--- src/rtl/conway_frame_reader_if.sv ---
// conway_frame_reader_if: grid capture, row stream and population bundle
interface conway_frame_reader_if #(
    parameter int N = 16
) ();
    localparam int RW = $clog2(N);
    localparam int PW = $clog2(N * N + 1);

    logic [N*N-1:0] cells;
    logic           snap;
    logic           busy;
    logic           row_valid;
    logic           row_ready;
    logic [N-1:0]   row_data;
    logic [RW-1:0]  row_idx;
    logic           row_last;
    logic           pop_valid;
    logic [PW-1:0]  pop_count;
    logic [7:0]     frame_id;

    modport master (
        input  cells, snap, row_ready,
        output busy, row_valid, row_data, row_idx, row_last, pop_valid, pop_count, frame_id
    );

    modport slave (
        output cells, snap, row_ready,
        input  busy, row_valid, row_data, row_idx, row_last, pop_valid, pop_count, frame_id
    );
endinterface

--- src/rtl/conway_frame_reader.sv ---
// conway_frame_reader: snapshots the grid and streams it row by row with a population count
module conway_frame_reader #(
    parameter int N = 16
) (
    input logic                     clk,
    input logic                     reset,
    conway_frame_reader_if.master   bus
);
    localparam int RW = $clog2(N);
    localparam int PW = $clog2(N * N + 1);

    typedef enum logic [1:0] {IDLE, SEND, POP} state_t;

    state_t         state_q;
    logic [N*N-1:0] snap_q;
    logic [RW-1:0]  row_q;
    logic [PW-1:0]  acc_q;
    logic [PW-1:0]  acc_d;
    logic [PW-1:0]  pop_count_q;
    logic [7:0]     frame_id_q;
    logic           row_valid_q;
    logic           pop_valid_q;
    logic           busy_q;
    logic [N-1:0]   row_d;

    // Current snapshot row and the running total including it
    always_comb begin
        row_d = snap_q[int'(row_q)*N +: N];
        acc_d = acc_q;
        for (int j = 0; j < N; j++) acc_d = acc_d + PW'(row_d[j]);
    end

    // Frame FSM: capture in IDLE, drain rows in SEND, publish the count in POP
    always_ff @(posedge clk) begin
        if (!reset) begin
            state_q     <= IDLE;
            snap_q      <= '0;
            row_q       <= '0;
            acc_q       <= '0;
            pop_count_q <= '0;
            frame_id_q  <= '0;
            row_valid_q <= 1'b0;
            pop_valid_q <= 1'b0;
            busy_q      <= 1'b0;
        end else begin
            case (state_q)
                IDLE: if (bus.snap) begin
                    snap_q      <= bus.cells;
                    row_q       <= '0;
                    acc_q       <= '0;
                    row_valid_q <= 1'b1;
                    busy_q      <= 1'b1;
                    state_q     <= SEND;
                end
                SEND: if (bus.row_ready) begin
                    acc_q <= acc_d;
                    if (row_q == RW'(N - 1)) begin
                        row_q       <= '0;
                        row_valid_q <= 1'b0;
                        pop_valid_q <= 1'b1;
                        pop_count_q <= acc_d;
                        state_q     <= POP;
                    end else begin
                        row_q <= row_q + RW'(1);
                    end
                end
                POP: begin
                    pop_valid_q <= 1'b0;
                    busy_q      <= 1'b0;
                    frame_id_q  <= frame_id_q + 8'd1;
                    state_q     <= IDLE;
                end
                default: state_q <= IDLE;
            endcase
        end
    end

    assign bus.busy      = busy_q;
    assign bus.row_valid = row_valid_q;
    assign bus.row_data  = row_valid_q ? row_d : '0;
    assign bus.row_idx   = row_q;
    assign bus.row_last  = row_valid_q && (row_q == RW'(N - 1));
    assign bus.pop_valid = pop_valid_q;
    assign bus.pop_count = pop_count_q;
    assign bus.frame_id  = frame_id_q;
endmodule

--- src/flat_wrapper.sv ---
// flat-port wrapper written by rule: the top's interface ports become plain ports
module conway_frame_reader_flat 
#(
    parameter int N = 16
)
  (clk, reset, bus_cells, bus_snap, bus_row_ready, bus_busy, bus_row_valid, bus_row_data, bus_row_idx, bus_row_last, bus_pop_valid, bus_pop_count, bus_frame_id);
  conway_frame_reader_if #(.N(N)) bus_i ();
  input logic clk;
  input logic reset;
  input wire logic [$bits(bus_i.cells)-1:0] bus_cells;
  input wire logic [$bits(bus_i.snap)-1:0] bus_snap;
  input wire logic [$bits(bus_i.row_ready)-1:0] bus_row_ready;
  output wire logic [$bits(bus_i.busy)-1:0] bus_busy;
  output wire logic [$bits(bus_i.row_valid)-1:0] bus_row_valid;
  output wire logic [$bits(bus_i.row_data)-1:0] bus_row_data;
  output wire logic [$bits(bus_i.row_idx)-1:0] bus_row_idx;
  output wire logic [$bits(bus_i.row_last)-1:0] bus_row_last;
  output wire logic [$bits(bus_i.pop_valid)-1:0] bus_pop_valid;
  output wire logic [$bits(bus_i.pop_count)-1:0] bus_pop_count;
  output wire logic [$bits(bus_i.frame_id)-1:0] bus_frame_id;
  assign bus_i.cells = bus_cells;
  assign bus_i.snap = bus_snap;
  assign bus_i.row_ready = bus_row_ready;
  assign bus_busy = bus_i.busy;
  assign bus_row_valid = bus_i.row_valid;
  assign bus_row_data = bus_i.row_data;
  assign bus_row_idx = bus_i.row_idx;
  assign bus_row_last = bus_i.row_last;
  assign bus_pop_valid = bus_i.pop_valid;
  assign bus_pop_count = bus_i.pop_count;
  assign bus_frame_id = bus_i.frame_id;
  conway_frame_reader #(.N(N)) u_core (.clk(clk), .reset(reset), .bus(bus_i));
endmodule
--- config.mk ---
export PLATFORM = asap7
export DESIGN_NAME = conway_frame_reader_flat
export DESIGN_NICKNAME = d
export VERILOG_FILES = /design/src/rtl/conway_frame_reader_if.sv /design/src/rtl/conway_frame_reader.sv /design/src/flat_wrapper.sv
export SDC_FILE = /design/constraint.sdc
export NUM_CORES = 1
export LEC_CHECK = 0
export BUFFER_PORTS_ARGS = -buffer_cell BUFx2_ASAP7_75t_R
export CORE_ASPECT_RATIO = 0.6
export CORE_MARGIN = 2
export CORE_UTILIZATION = 57
export CORNER = TC
export CTS_CLUSTER_DIAMETER = 8
export DETAILED_ROUTE_END_ITERATION = 8
export PLACE_DENSITY = 0.87
export RECOVER_POWER = 50
export SETUP_SLACK_MARGIN = 2.0
export SKIP_CTS_REPAIR_TIMING = 1
export SLEW_MARGIN = 20
export SYNTH_ARGS = -nofsm -noshare
export SYNTH_HDL_FRONTEND = slang
export SYNTH_SLANG_ARGS = --single-unit
--- constraint.sdc ---
# times in ps, capacitances in fF
create_clock -name clk -period 895 [get_ports clk]
set_input_delay 89.5 -clock clk [delete_from_list [all_inputs] [get_ports clk]]
set_output_delay 89.5 -clock clk [all_outputs]
set_load 1 [all_outputs]
-- Yosys cells after proc, flatten, opt, wreduce, memory -nomap -nowiden
Cells that the tools add are included.
- add/sub/neg operators: 18
- equality and inequality tests: 6
- shifts and indexed selects: 1
- multiplexer cells: 20
- reductions and logical operators: 12
- operator list (cell ; number):
    $shiftx 256x9->16 ; 1
    $add 9x1->9 ; 16
    $mux 9 ; 2
    $pmux 9 s2 ; 1
    $mux 16 ; 1
    $mux 4 ; 3
    $reduce_and 3->1 ; 4
    $add 8x1->8 const B ; 1
    $pmux 4 s2 ; 1
    $mux 2 ; 3
    $pmux 1 s2 ; 3
    $reduce_bool 2->1 ; 3
    $mux 1 ; 5
    $add 4x1->4 const B ; 1
    $eq 4x4->1 const B ; 1
    $ne 2x2->1 const B ; 2
    $pmux 2 s2 ; 1
    $reduce_and 2->1 ; 2
    $reduce_and 4->1 ; 1
    $eq 2x1->1 const B ; 1
    $eq 2x2->1 const B ; 1
    $logic_not 2->1 ; 1
    $ne 2x1->1 const B ; 1
    $logic_and 1x1->1 ; 1
- bits in registers: 291
- input bits: 260
- logic and storage cells: 66

-- Logic depth before layout (Yosys ltp)
- depth after elaboration: 19
- gate-level depth with buffers: 21
- depth with buffers taken out: 18

-- Worst setup path after synthesis
Ideal clock, no wire load.
- kind: register to register
- start: register u_core.row_q[0] (netlist: u_core.bus.row_idx[0])
- end: register u_core.acc_q[6]
- library setup time: 20.4 ps
- data arrival time: 768.8 ps
- data required time: 874.6 ps
- slack: 105.8 ps
- cell stages (with the launch flop): 21
- path buffers: 4
- clock period less this slack: 789.2 ps
- path through: DFFHQNx1 > BUFx12f > BUFx12f > BUFx4f > NAND2x1 > OA211x2 > OR3x1 > OA211x2 > BUFx3 > FAx1 > FAx1 > FAx1 > INVx1 > FAx1 > FAx1 > INVx1 > AO221x1 > AO32x1 > NAND3x2 > AND5x1 > AO221x1
- cells in the longest elaborated chain, start to end: 19
- ends and longest elaborated chain (what ; RTL line ; source):
    start, declared ; conway_frame_reader.sv:16 ; logic [RW-1:0] row_q;
    start signal, assigned ; conway_frame_reader.sv:64 ; row_q <= row_q + RW'(1);
    $shiftx 256x9->16 * ; conway_frame_reader.sv:28 ; row_d = snap_q[int'(row_q)*N +: N];
    $add 9x1->9 (15 in a row) ; conway_frame_reader.sv:30 ; for (int j = 0; j < N; j++) acc_d = acc_d + PW'(row_d[j]);
    $add 9x1->9 * ; conway_frame_reader.sv:30 ;
    $mux 9 * ; conway_frame_reader.sv:55 ; SEND: if (bus.row_ready) begin
    $pmux 9 s2 * ; conway_frame_reader.sv:46 ; case (state_q)
    end signal, assigned ; conway_frame_reader.sv:39 ; acc_q <= '0;
    end signal, assigned ; conway_frame_reader.sv:50 ; acc_q <= '0;
    end signal, assigned ; conway_frame_reader.sv:56 ; acc_q <= acc_d;
    end, declared ; conway_frame_reader.sv:17 ; logic [PW-1:0] acc_q;
Mark *: on every way between the ends. The rest lies on a longest branch, timed or not. The select of a mux whose other input is x is not followed.
A chain may end at the register's enable or synchronous reset.

-- Worst setup path after layout
- start: register u_core.row_q[0] (netlist: u_core.bus.row_idx[0])
- end: register u_core.acc_q[7]
The elaborated chain is that of the path after synthesis.

==> metrics <==
status finished, violations left; failing checks max-slew violations; post-synthesis sequential area ratio 40.11%; vias in the first global route approximately 14000; cts bufs inserted 16; Crit Path Category reg -> reg; fin cells 1956; Ant. Diodes 0; Hold Path Class in -> reg; commonest non-fill, non-tap cell in the layout OA211x2; Data arrival, critical path around 920 ps; post-detail-place hpwl 4220 um; DRT Wirelength between 5000 and 6000 um; max-slew violations 243; RSZ-0062 raised after global routing false; core area 361.4 sq um; Inst Count DP between 1500 and 2000; clock slew at reported path FFs 20 ps; Mapped Nets 1920; # Max-Cap Violations 0; TNS Setup 0 ps; Chip Width 28.87 um; RR Startpoint u_core.bus.row_idx[0]$_SDFFE_PN0P_; Initial DRC Count 752; WL per Instance approximately 2.9 um; Finished Cell Area 233.8 sq um; Ports 301; CTS Root Buffer Type BUFx8; slew margin rel. -60.61%; share of layout cells above drive strength 1 a little over 50%; post-layout min period 855.1 ps; Design Power 961.0 uW; area post-placement between 200 and 250 sq um; Seq. cell area between 80 and 90 sq um; Synth Warn # 1; Clock Latency Late Sink 86 ps; Min-Delay Path Depth 2; largest net degree at the start of global routing 165; I/O Buffers 300; multi-input logic area 106.4 sq um; total die area 546.3 sq um; final clock skew between 8 and 9 ps; DIE HEIGHT 18.92 um; fill count 1860; top cell type's share of synthesized area 40.11%; GP Congestion 0.6014; synthesized instance count 1648; CTS sink count approximately 290; vias per cell 8.189; H-Tree Depth 1; Worst VDD drop 1.573 mV; Starting Density approximately three fifths; GRT Util Overall 11.74%; P_leak 0.2071 uW; fmax 1170 MHz; required time worst endpoint about 960 ps; ranking of synthesized cells by area DFFHQNx1, OA211x2, NAND2x1; Final #Nets around 2100; setup violators final 0; Critical Path End Type register; Final Hold Viols 0; Final ANT Viol Nets 0; number of distinct library cells after synthesis 39; Row Count 54; Syn Area/Cell between 0.1 and 0.15 sq um; Synth Register Bits 291; via count around 16000; CTS tree built; Yosys top cell by area DFFHQNx1; crit path launch u_core.bus.row_idx[0]$_SDFFE_PN0P_; Clock Tree Buf Depth 3; CP max FO 52; Hold WS 32.62 ps; DRC viols 0; commonest cells after routing, fill and taps aside OA211x2, BUFx2, DFFHQNx1; Power Density 4109 nW/um^2; remaining global-route overflow 0; Tcrit/Tclk final 95.54%; DRT Pass-1 Iters 4; Reg2Reg Depth 18; first-pass GRT wire length 8221 um; CP startpoint kind register; P&R area growth vs syn 10.53%; Slew @ Worst Pin 514.0 ps; synthesized area 211.6 sq um; hold_sp bus_cells[251]
[critical path, stage by stage (launching register included)]
cell      delay [ps]
DFFHQNx3          87
BUFx6f            48
NAND2x1           16
OA211x2           41
OR3x1             37
AO21x1            26
AND3x1            25
FAx1              88
FAx1              76
FAx1              54
INVx1             21
FAx1              60
FAx1              39
INVx1             20
AO221x1           36
AO32x1            43
NAND3x2           34
AND5x1            45
OA21x2            23
[layout make-up]
class | instances | share of cell area, %
tap | 108 | 1.347
sequential | 291 | 36.31
multi-input combinational | 1033 | 45.51
inverter | 174 | 3.267
clock buffer | 22 | 2.450
clock inverter | 5 | 0.2993
timing repair buffer | 323 | 10.82
[cells by family (layout without fill, tap and decap cells)]
logic type | count (synthesis) | in the layout | synth area share, %
xor gates and xnor gates | 12 | 12 | 0.9097
adders and majority gates | 15 | 15 | 1.344
AOI/OAI and AO/OA | 481 | 481 | 26.05
and+or+nand+nor | 525 | 525 | 22.03
buffers and inverters | 324 | 524 | 9.558
DFF | 291 | 291 | 40.11
[power breakdown]
group,leakage (uW),internal [uW],total [uW],switching [uW]
clock network,0.00942,137,273,136
logic,0.132,131,245,115
registers,0.0659,421,443,21.8
[sequential cells by signal (all words and copies together), names as in the netlist]
register,count
u_core.snap_q,256
u_core.acc_q,9
u_core.bus.pop_count,9
u_core.bus.frame_id,8
u_core.bus.row_idx,4
u_core.state_q,2
u_core.bus.busy,1
u_core.bus.pop_valid,1
u_core.bus.row_valid,1
[per-stage QoR]
step                      util, %  setup WS [ps]
after floorplan                 -          105.8
final                       64.71          39.94
after detailed placement    62.61          14.74
after global placement      62.61          35.25
after CTS                   64.39          13.82
after global routing        64.71          13.44
[per-layer routing]
layer	GRT usage, %	vias to the layer above	wire length, um
M1	-	5974	-
M2	26.79	8398	1935
M3	20.67	1352	2414
M4	5.597	290	848
M5	5.072	4	432
M6	0	0	0
M7	0	-	0
[synth_stat cells]
library cell,n
AO221x1,6
INVx1,173
AO21x1,57
AOI21x1,6
NOR2x2,3
MAJx2,3
AOI221x1,2
INVx2,1
AND2x2,46
AOI211x1,1
DFFHQNx1,291
FAx1,12
XNOR2x2,11
OR4x1,4
NAND3x2,1
BUFx2,120
BUFx3,18
BUFx4f,2
OAI22x1,1
OA211x2,384
OR2x2,122
BUFx12f,5
AO31x2,1
AND4x1,3
AO32x1,5
OR5x1,1
XOR2x2,1
BUFx6f,5
OA21x2,4
AND5x1,2
AND3x1,13
NOR2x1,21
OAI21x1,9
AO22x1,4
NAND2x1,260
OR3x1,42
AO211x2,1
OR3x2,6
OR4x2,1
[final timing paths]
kind / to / slack [ps]
worst max register to register: u_core.acc_q[7]$_SDFFE_PN0P_ / 40
worst min register to register: u_core.bus.pop_valid$_SDFFE_PN0P_ / 67
worst max-delay path: u_core.acc_q[7]$_SDFFE_PN0P_ / 40
worst min-delay path: u_core.snap_q[251]$_SDFFE_PN0P_ / 33
Note: power is estimated with default switching activity, not from simulation.
